**src/rtl/operator_port.sv**
```systemverilog
// Operator-side endpoint of the calculator link: takes one operand from the host,
// drives it to the calculator, and returns the result (or a timeout error) to the host.
module operator_port #(
    parameter int unsigned LATENCY = 1,   // 1..15
    parameter int unsigned TIMEOUT = 16   // 2..255
) (
    input  logic       clk_100MHz,
    input  logic       rst_n,
    input  logic       cmd_valid,
    output logic       cmd_ready,
    input  logic [7:0] cmd_data,
    output logic       rsp_valid,
    input  logic       rsp_ready,
    output logic [7:0] rsp_data,
    output logic       rsp_err,
    output logic [7:0] o2cData,
    input  logic [7:0] c2oData,
    input  logic       operation_enable,
    output logic       busy,
    output logic [7:0] txn_count
);

    typedef enum logic [1:0] {
        IDLE = 2'd0,
        ARM  = 2'd1,
        WAIT = 2'd2,
        RESP = 2'd3
    } state_t;

    localparam logic [3:0] LAT_LAST  = 4'(LATENCY - 1);
    localparam logic [7:0] WAIT_LAST = 8'(TIMEOUT - 1);

    state_t     state_q, state_d;
    logic [3:0] lat_q, lat_d;
    logic [7:0] wait_q, wait_d;
    logic [7:0] o2c_d;
    logic [7:0] rsp_data_d;
    logic       rsp_err_d;
    logic [7:0] txn_d;

    always_comb begin
        // NOTE: every variable gets a hold-value default first so no path leaves it unassigned (no latches).
        state_d    = state_q;
        lat_d      = lat_q;
        wait_d     = wait_q;
        o2c_d      = o2cData;
        rsp_data_d = rsp_data;
        rsp_err_d  = rsp_err;
        txn_d      = txn_count;

        unique case (state_q)
            IDLE: begin
                if (cmd_valid) begin
                    o2c_d   = cmd_data;
                    wait_d  = '0;
                    state_d = ARM;
                end
            end
            ARM: begin
                if (operation_enable) begin
                    lat_d   = '0;
                    state_d = WAIT;
                end else if (wait_q == WAIT_LAST) begin
                    rsp_err_d  = 1'b1;
                    rsp_data_d = 8'h00;
                    state_d    = RESP;
                end else begin
                    wait_d = wait_q + 8'd1;
                end
            end
            WAIT: begin
                // A dropped enable restarts the whole latency window from ARM.
                if (!operation_enable) begin
                    wait_d  = '0;
                    state_d = ARM;
                end else if (lat_q == LAT_LAST) begin
                    rsp_data_d = c2oData;
                    rsp_err_d  = 1'b0;
                    state_d    = RESP;
                end else begin
                    lat_d = lat_q + 4'd1;
                end
            end
            RESP: begin
                if (rsp_ready) begin
                    state_d = IDLE;
                    if (!rsp_err) txn_d = txn_count + 8'd1;
                end
            end
            default: state_d = IDLE;
        endcase
    end

    // NOTE: sequential state uses non-blocking assignments so all registers update from pre-edge values.
    always_ff @(posedge clk_100MHz or negedge rst_n) begin
        if (!rst_n) begin
            state_q   <= IDLE;
            lat_q     <= '0;
            wait_q    <= '0;
            o2cData   <= 8'h00;
            rsp_data  <= 8'h00;
            rsp_err   <= 1'b0;
            txn_count <= 8'h00;
        end else begin
            state_q   <= state_d;
            lat_q     <= lat_d;
            wait_q    <= wait_d;
            o2cData   <= o2c_d;
            rsp_data  <= rsp_data_d;
            rsp_err   <= rsp_err_d;
            txn_count <= txn_d;
        end
    end

    assign cmd_ready = (state_q == IDLE);
    assign rsp_valid = (state_q == RESP);
    assign busy      = (state_q != IDLE);

    // Response payload must not move while the host is stalling.
    property p_rsp_stable;
        @(posedge clk_100MHz) disable iff (!rst_n)
            (rsp_valid && !rsp_ready) |=> (rsp_valid && $stable(rsp_data) && $stable(rsp_err));
    endproperty
    a_rsp_stable: assert property (p_rsp_stable);

    property p_no_overlap;
        @(posedge clk_100MHz) disable iff (!rst_n) !(cmd_ready && busy);
    endproperty
    a_no_overlap: assert property (p_no_overlap);

endmodule

```
**config.mk**
```make
export PLATFORM = ihp-sg13g2
export DESIGN_NAME = operator_port
export DESIGN_NICKNAME = d
export VERILOG_FILES = /design/src/rtl/operator_port.sv
export SDC_FILE = /design/constraint.sdc
export NUM_CORES = 1
export LEC_CHECK = 0
export BUFFER_PORTS_ARGS = -buffer_cell sg13g2_buf_1
export CAP_MARGIN = 30
export CORE_MARGIN = 22
export CORE_UTILIZATION = 53
export DETAILED_ROUTE_END_ITERATION = 8
export PLACE_DENSITY = 0.9
export SLEW_MARGIN = 20
export SYNTH_ARGS = -nofsm -noshare
export SYNTH_HDL_FRONTEND = slang
export SYNTH_SLANG_ARGS = --single-unit
```
**constraint.sdc**
```tcl
create_clock -name clk_100MHz -period 1.4 [get_ports clk_100MHz]
set_clock_uncertainty 0.15 [all_clocks]
set_input_delay 0.35 -clock clk_100MHz [delete_from_list [all_inputs] [get_ports clk_100MHz]]
set_output_delay 0.35 -clock clk_100MHz [all_outputs]
set_load 0.05 [all_outputs]
```
==> results of run 1 <==
-- layer usage --
metal / GRT usage, % / routed length [µm]
Metal2: 14.4 / 3050
Metal5: 0 / 0
Metal3: 9.03 / 2760
Metal4: 0 / 89
-- registers in the layout (all words and copies together), names as in the netlist --
| signal | flops |
|---|---|
| lat_q | 4 |
| txn_count | 8 |
| rsp_err | 1 |
| rsp_data | 8 |
| o2cData | 8 |
| state_q | 2 |
| wait_q | 8 |
-- synth_stat cells, drive strengths merged (4+ instances only) --
library cell and count:
mux2 9, a21oi 6, o21ai 8, dfrbpq 39, xnor2 9, nand4 5, nor3 5, nor2b 4
nor2 11, and2 9, a221oi 4, inv 11, a21o 8, nand2b 6, nor4 5, nand2 14
buf 4
-- area by class of cell --
cell class,count,share of cell area [%]
clock buffers,9,3.34
repair buffers,62,12.1
flip-flops and latches,39,48.9
inverters,11,1.53
clock inverters,1,0.139
multi-input cells,118,34.0
-- cell families (layout without fill, tap and decap cells) --
kind of cell	count (synthesis)	count (layout)	share of synthesized area, %
xor+xnor	11	11	4.80
mux	10	10	6.06
flops	39	39	57.5
compound gates	29	29	9.77
simple gates	68	68	19.2
buf+inv	15	83	2.73
-- report_power, final --
part / switching, µW / internal, µW / total [µW]
logic: 927 / 449 / 1380
clock network: 244 / 238 / 482
registers: 213 / 2050 / 2260
-- metrics by stage --
step           hold slack (ns)  power [µW]  std cells  utilization (%)  area (µm²)
5_1_grt                  0.139        4310        240             65.8        3910
3_5_place_dp             0.120        3650        230             63.3        3770
4_1_cts                  0.131        4130        240             65.6        3900
2_1_floorplan            0.123        3280        172                -        3330
3_3_place_gp             0.119        3610        230             63.3        3770
6_report                 0.130        4120        240             65.8        3910
-- timing repair --
| action | 4_1_cts | 5_1_grt |
|---|---|---|
| hold endpoints to repair | 0 | 0 |
| resized for setup | 1 | 4 |
| pin swaps | 0 | 0 |
| endpoints found under the setup margin | 1 | 7 |
-- critical path, stage by stage, from the launching register on --
cell,delay (ns)
dfrbpq_1,0.26
nor2_2,0.12
buf_1,0.23
-- layout by cell type (no fill, tap or decap), drive strengths merged --
master | synthesis | layout
buf | 4 | 71
dfrbpq | 39 | 39
nand2 | 14 | 14
inv | 11 | 12
nor2 | 11 | 11
and2 | 9 | 9
mux2 | 9 | 9
xnor2 | 9 | 9
a21o | 8 | 8
o21ai | 8 | 8
nand2b | 6 | 6
a21oi | 6 | 6
nand4 | 5 | 5
nor3 | 5 | 5
nor4 | 5 | 5
a221oi | 4 | 4
nor2b | 4 | 4
a22oi | 3 | 3
nand3 | 3 | 3
or4 | 2 | 2
nand3b | 2 | 2
xor2 | 2 | 2
mux4 | 1 | 1
and3 | 1 | 1
or2 | 1 | 1
-- path summary, 6_finish.rpt --
path	cells past startpoint	endpoint	slack [ns]	startpoint
setup / recovery	2	cmd_ready	0.07	state_q[0]
hold reg to reg	1	txn_count[7]	0.13	txn_count[7]
hold / removal	1	txn_count[7]	0.13	txn_count[7]
max in group asynchronous	3	wait_q[1]	0.55	rst_n
min in group asynchronous	1	wait_q[4]	0.24	rst_n
setup reg to reg	5	rsp_data[4]	0.12	lat_q[0]
==> metrics.txt, run 1 <==
DRT Pass-1 Iters=4; status=finished clean; overall routed net length=5900 µm; num ports=49; Clk pin slew, worst setup/hold paths=0.04 ns; Final Hold Viols=0; WS Path Type=flip-flop to primary output; area of the die=15,200 µm²; Static Leakage=0.151 µW; # diodes=0; Synth Flop Type=dfrbpq_1; power per cell area=1050 nW/µm²; synth unique cells=31; GRT overflow=0; core footprint=5950 µm²; DPL Wire Length=4760 µm; hold_buf cts=0; vias in the first global route=1,488; initial antenna violation count=0; Post-Syn Area=3320 µm²; H-tree depth reported by CTS=3; # clock sinks=39; Initial DRC Count=68; Filler cells=278; unrepaired setup endpoints after global routing=false; sequential share of the synthesized area=57.5%; I/O Buffers=48; CTS tree=done; CP max FO=7; Max Cap Violations=0; Period Utilization, post-route=94.8%; endpoint class of the critical path=primary output; Synth Register Bits=39; Worst Path Arrival=0.83 ns; pre-CTS WS=0.0661 ns; VDD IR max=9.44 mV; YS warnings=1; syn_area_per_cell=19.3 µm²; minimum clock period after layout=1.33 ns; post-route setup slack=0.0727 ns; max-fanout violation count=0; largest cells by area after synthesis=dfrbpq_1 (57%), mux2_1 (4.9%), xnor2_1 (3.9%); Worst-Margin Slew=0.259 ns; TNS Setup=0 ns; Max Slew Vio Count=0; Peak Freq=753 MHz; post-synth top area share=57.5%; Storage cell area=1910 µm²; drt wl/cell=24.6 µm; worst endpoint required time=0.90 ns; Initial Util=55.9%; final net count=262; Vias=1,439; crit start category=flip-flop; Routed Antenna Nets=0; worst-skew pair later-pin latency=0.22 ns; Synth-to-Final Area Change=17.7%; Max-slew headroom=89.7%; num rows=20; aggregate global-route resource usage=5.69%; cell taking the most area after synthesis=dfrbpq_1; area occupied by multi-input gates=1330 µm²; postcts setup bufs=0; vias per std cell=6.00; DIE WIDTH=123 µm; GP Congestion=0.547; largest net degree at the start of global routing=9; CTS Root Cell=buf_4; drt drc=0; Mapped Nets=193; Die Y-Extent=123 µm; final setup fails=0; cts bufs inserted=9; Post-Synthesis Cells=172; clock buffer depth=2; Worst Hold Class=flip-flop to flip-flop; Tap Cells=0; share of layout cells above drive strength 1=9.58%; first-pass GRT wire length=9670 µm
No activity file was read; power rests on OpenSTA's default activity.
==> inputs of run 2 (changes only) <==
==> constraint.sdc (replaced) <==
create_clock -name clk_100MHz -period 1.4 [get_ports clk_100MHz]
set_clock_uncertainty 0.15 [all_clocks]
set_input_delay 0.07 -clock clk_100MHz [delete_from_list [all_inputs] [get_ports clk_100MHz]]
set_output_delay 0.07 -clock clk_100MHz [all_outputs]
set_load 0.05 [all_outputs]
==> run 2 against run 1 <==
Against the previous run: global-route usage increased by 1.1 points; non-clock buffer count up 16; via count up 12%; hold slack got worse by 0.11 ns; die area unchanged; final area grew 6.8%; maximum frequency shrank 1.4%; combinational power grew 4%; critical path depth up 3; flip-flop and latch count stayed put; register-to-register slack got worse by 0.07 ns; wire length is 25% higher; largest power group unchanged.
==> metrics.txt, run 2 (same netlist as run 1, synthesis figures left out) <==
Peak Freq=743 MHz (-1.4%); routed wl Metal3=3000 µm (+8.7%); DR WL Metal4=294 µm (+230%); drt wl/cell=28.9 µm (+17%); final net count=278 (+6.1%); R2R Path End=rsp_data[4]; I/O Buffers=48 (unchanged); cts bufs inserted=9 (unchanged); CP max FO=8 (+1); area of the die=15,200 µm² (unchanged); max-fanout violation count=0 (unchanged); Worst-Margin Slew=0.247 ns (-0.0118 ns); Routed Antenna Nets=0 (unchanged); Max Cap Violations=0 (unchanged); Static Leakage=0.142 µW (-5.5%); worst-skew pair later-pin latency=0.22 ns (about the same); Tap Cells=0 (unchanged); num ports=49 (unchanged); core footprint=5950 µm² (unchanged); most common cell after layout, fill and taps aside=buf_1; first-pass GRT wire length=11,400 µm (+18%); Worst Path Arrival=1.30 ns (+0.47 ns); Period Utilization, post-route=96.2% (+1.3 points); DIE WIDTH=123 µm (unchanged); WS Path Type=flip-flop to flip-flop; RR Startpoint=lat_q[0]; power per cell area=1000 nW/µm² (-4.7%); Initial Util=55.9% (unchanged); vias in the first global route=1,640 (+10%); Metal2 wire length=4090 µm (+34%); Initial DRC Count=112 (+65%); Clk pin slew, worst setup/hold paths=0.04 ns (about the same); CTS Root Cell=buf_4; DPL Wire Length=4880 µm (+2.5%); # clock sinks=39 (unchanged); Synth-to-Final Area Change=25.7%; overall routed net length=7390 µm (+25%); pre-CTS WS=0.129 ns (+0.0629 ns); vias per std cell=6.32 (+5.3%); Final Hold Viols=0 (unchanged); GRT overflow=0 (unchanged); final setup fails=0 (unchanged); Die Y-Extent=123 µm (unchanged); Crit-path slowest cell=or4_1; Crit path largest cell delay=0.26 ns (about the same); Max Slew Vio Count=0 (unchanged); share of layout cells above drive strength 1=7.03% (-2.6 points); Worst Hold Class=input pin to asynchronous set/reset pin; unrepaired setup endpoints after global routing=false; critical-path cell list=or4_1 > nor3_2 > buf_1 > and2_1 > a21o_1; initial antenna violation count=0 (unchanged); largest net degree at the start of global routing=9 (unchanged); postcts setup bufs=0 (unchanged); family with the most delay on the worst path=simple AND/OR/NAND/NOR gates; worst endpoint required time=1.35 ns (+0.45 ns); VDD IR max=5.06 mV (-46%); minimum clock period after layout=1.35 ns (+0.0189 ns); Max-slew headroom=90.2% (+0.47 points); endpoint class of the critical path=flip-flop; CTS tree=done; worst reg2reg setup slack=0.05 ns (-0.07 ns); num rows=20 (unchanged); status=finished clean; post-route setup slack=0.0538 ns (-0.0189 ns); aggregate global-route resource usage=6.81% (+1.1 points); Vias=1,617 (+12%); H-tree depth reported by CTS=3 (unchanged); drt drc=0 (unchanged); commonest cells after routing, fill and taps aside=buf_1 (59), dfrbpq_1 (39), dlygate4sd3_1 (17); crit start category=flip-flop; GP Congestion=0.546 (-0.24%); clock buffer depth=2 (unchanged); Top Layer Used=Metal5; DRT Pass-1 Iters=4 (unchanged); # diodes=0 (unchanged); Critical path buffers and inverters=1 (unchanged); Reg2Reg Depth=5 (unchanged); Util after Layout=70.2% (+4.5 points); TNS Setup=0 ns (unchanged)
[run 2: stage by stage]
stage	cell area (µm²)	instances	total power (µW)	hold WS [ns]
2_1_floorplan	3330	172	3280	0.00129
3_3_place_gp	3760	229	3610	0.109
3_5_place_dp	3760	229	3660	0.112
4_1_cts	4170	256	4200	0.0108
5_1_grt	4180	256	4370	0.0228
6_report	4180	256	4190	0.0202
[run 2: routing by layer]
| layer | GRT usage, % | vias up |
|---|---|---|
| Metal2 | 18.3 | 761 |
| Metal4 | 0.275 | 2 |
| Metal3 | 9.79 | 53 |
| Metal5 | 0 | - |
| Metal1 | - | 801 |
[run 2: area by class of cell]
cell class	instances	area, µm²
repair buffers	78	738
inverters	11	59.9
fillers	242	1770
flip-flops and latches	39	1910
clock inverters	1	5.44
multi-input cells	118	1330
clock buffers	9	131
[run 2: timing repair]
item / in CTS / in global routing
hold buffers: 17 / 0
gates resized for setup: 0 / 1
setup endpoints to repair: 0 / 1
hold endpoints to repair: 17 / 0
[run 2: worst max-delay path by stage]
stage	startpoint	depth (start not counted)	endpoint
floorplan	txn_count[1]	4	txn_count[7]
global placement	lat_q[0]	5	rsp_data[0]
detailed placement	lat_q[0]	5	rsp_data[0]
CTS	lat_q[0]	5	rsp_data[4]
global route	lat_q[0]	5	rsp_data[4]
finish	lat_q[0]	5	rsp_data[4]
[run 2: where the power goes]
| group | switching (µW) | total [µW] | internal (µW) |
|---|---|---|---|
| Sequential | 227 | 2270 | 2050 |
| Combinational | 967 | 1440 | 470 |
| Clock | 246 | 484 | 238 |
| Total | 1440 | 4190 | 2750 |
==> inputs of run 3 (changes only) <==
--- a/config.mk
+++ b/config.mk
@@ -8,9 +8,10 @@
 export BUFFER_PORTS_ARGS = -buffer_cell sg13g2_buf_1
 export CAP_MARGIN = 30
 export CORE_MARGIN = 22
-export CORE_UTILIZATION = 53
+export CORE_UTILIZATION = 55
+export CTS_BUF_LIST = sg13g2_buf_8
 export DETAILED_ROUTE_END_ITERATION = 8
-export PLACE_DENSITY = 0.9
+export PLACE_DENSITY = 0.92
 export SLEW_MARGIN = 20
 export SYNTH_ARGS = -nofsm -noshare
 export SYNTH_HDL_FRONTEND = slang
==> run 3 against run 2 <==
Against the previous run: non-clock buffer count decreased by 2; highest routed layer is now Metal4; first-iteration DRC count increased by 63%; global-route usage rose by 1.3 points; combinational power is essentially flat; count of clock-buffer cells in the layout stayed put; critical path type unchanged; largest cell class unchanged; cell count shrank 0.78%; total power is 8.9% higher; core utilization rose by 2.4 points.
==> metrics.txt, run 3 (same netlist as run 1, synthesis figures left out) <==
most common cell after layout, fill and taps aside=buf_1; CTS tree=done; initial antenna violation count=0 (unchanged); Worst-Margin Slew=0.246 ns (-0.000888 ns); CP max FO=8 (unchanged); H-tree depth reported by CTS=3 (unchanged); DR WL Metal4=908 µm (+210%); commonest cells after routing, fill and taps aside=buf_1 (57), dfrbpq_1 (39), dlygate4sd3_1 (17); sw frac=34.5% (+0.19 points); I/O Buffers=48 (unchanged); Synth-to-Final Area Change=27.6%; postcts setup bufs=0 (unchanged); VDD IR max=9.56 mV (+89%); drt drc=0 (unchanged); cts bufs inserted=9 (unchanged); DPL Wire Length=4960 µm (+1.7%); P_sw=1580 µW (+9.5%); CTS Root Cell=buf_8; overall routed net length=8330 µm (+13%); Initial DRC Count=182 (+63%); power per cell area=1080 nW/µm² (+7.3%); DIE WIDTH=122 µm (-1.2%); num ports=49 (unchanged); Worst Path Arrival=1.23 ns (-0.07 ns); drt wl/cell=32.8 µm (+14%); # diodes=0 (unchanged); Metal2 wire length=4000 µm (-2.2%); Clock power frac=17.3% (+5.8 points); core footprint=5840 µm² (-1.8%); Final Hold Viols=0 (unchanged); Period Utilization, post-route=95.4% (-0.79 points); worst reg2reg setup slack=0.06 ns (about the same); vias per std cell=6.77 (+7.2%); worst-skew pair later-pin latency=0.17 ns (-0.05 ns); worst endpoint required time=1.30 ns (-0.05 ns); Max Slew Vio Count=0 (unchanged); num rows=20 (unchanged); Initial Util=56.9% (+1.0 points); Util after Layout=72.6% (+2.4 points); area of the die=14,800 µm² (-2.3%); largest net degree at the start of global routing=9 (unchanged); unrepaired setup endpoints after global routing=true; crit start category=flip-flop; Vias=1,720 (+6.4%); aggregate global-route resource usage=8.13% (+1.3 points); final net count=276 (-0.72%); clock buffer depth=2 (unchanged); # clock sinks=39 (unchanged); Filler cells=221 (-8.7%); Comb power frac=32.2% (-2.1 points); share of layout cells above drive strength 1=7.87% (+0.84 points); Tap Cells=0 (unchanged); vias in the first global route=1,674 (+2.1%); Routed Antenna Nets=0 (unchanged); Static Leakage=0.137 µW (-3.4%); TNS Setup=0 ns (unchanged); minimum clock period after layout=1.34 ns (-0.0110 ns); status=finished clean; first-pass GRT wire length=12,700 µm (+11%); part of the power in registers=50.5% (-3.7 points); Die Y-Extent=122 µm (-1.2%); max-fanout violation count=0 (unchanged); WS Path Type=flip-flop to flip-flop; Peak Freq=749 MHz (+0.82%); Clk pin slew, worst setup/hold paths=0.03 ns (about the same); Max-slew headroom=90.2% (about the same); routed wl Metal3=3420 µm (+14%); final setup fails=0 (unchanged); endpoint class of the critical path=flip-flop; internal power=2990 µW (+8.6%); Max Cap Violations=0 (unchanged); GP Congestion=0.494 (-9.6%); Worst Hold Class=input pin to asynchronous set/reset pin; DRT Pass-1 Iters=4 (unchanged); GRT overflow=0 (unchanged)
[run 3: cell count changes in the layout (fill, tap and decap cells not counted), sizes merged]
cell and delta:
buf -2
[run 3: cell type report]
cell class / instances / area (µm²) / share of cell area, %
clock buffers: 9 / 212 / 5.01
clock inverters: 1 / 5.44 / 0.128
inverters: 11 / 59.9 / 1.41
multi-input cells: 118 / 1340 / 31.7
flip-flops and latches: 39 / 1910 / 45.1
repair buffers: 76 / 709 / 16.7
[run 3: what timing repair did]
action,4_1_cts,5_1_grt
hold buffers,16,1
resized for setup,0,4
setup endpoints to repair,0,10
hold endpoints to repair,16,1
[run 3: layer usage]
layer	GRT usage, %	up-vias	share of wire [%]
Metal3	10.7	101	41
Metal5	0	-	0
Metal2	23.0	816	48
Metal4	0.597	0	11
Metal1	-	803	-
[run 3: stage by stage]
step | setup slack [ns] | area, µm² | hold WS [ns] | std cells | total power (µW)
6_report | 0.0648 | 4240 | 0.0602 | 254 | 4570
3_3_place_gp | 0.152 | 3730 | 0.114 | 227 | 3600
5_1_grt | -0.0106 | 4240 | 0.0718 | 254 | 4740
2_1_floorplan | 0.151 | 3330 | 0.00129 | 172 | 3280
3_5_place_dp | 0.111 | 3730 | 0.118 | 227 | 3650
4_1_cts | 0.0477 | 4210 | 0.00190 | 253 | 4480
[run 3: worst max-delay path, stage by stage (launching register included)]
cell and delay (ns):
dfrbpq_1 0.23, or4_1 0.28, nor3_2 0.18, buf_2 0.18
and2_1 0.11, a21o_1 0.09
[run 3: path summary, 6_finish.rpt]
kind,cells after the start,end,start
max in group asynchronous,3,txn_count[7],rst_n
setup / recovery,5,rsp_data[1],lat_q[1]
hold / removal,1,rsp_data[5],rst_n
min in group clk_100MHz,2,state_q[0],cmd_valid
hold reg to reg,1,txn_count[7],txn_count[7]
setup reg to reg,5,rsp_data[1],lat_q[1]
[run 3: power groups by stage]
stage,combinational (µW),sequential [µW],clock (µW)
3_5_place_dp,1380,2280,0
3_3_place_gp,1340,2250,0
6_report,1470,2310,791
5_1_grt,1570,2340,835
4_1_cts,1420,2280,780
2_1_floorplan,605,2680,0
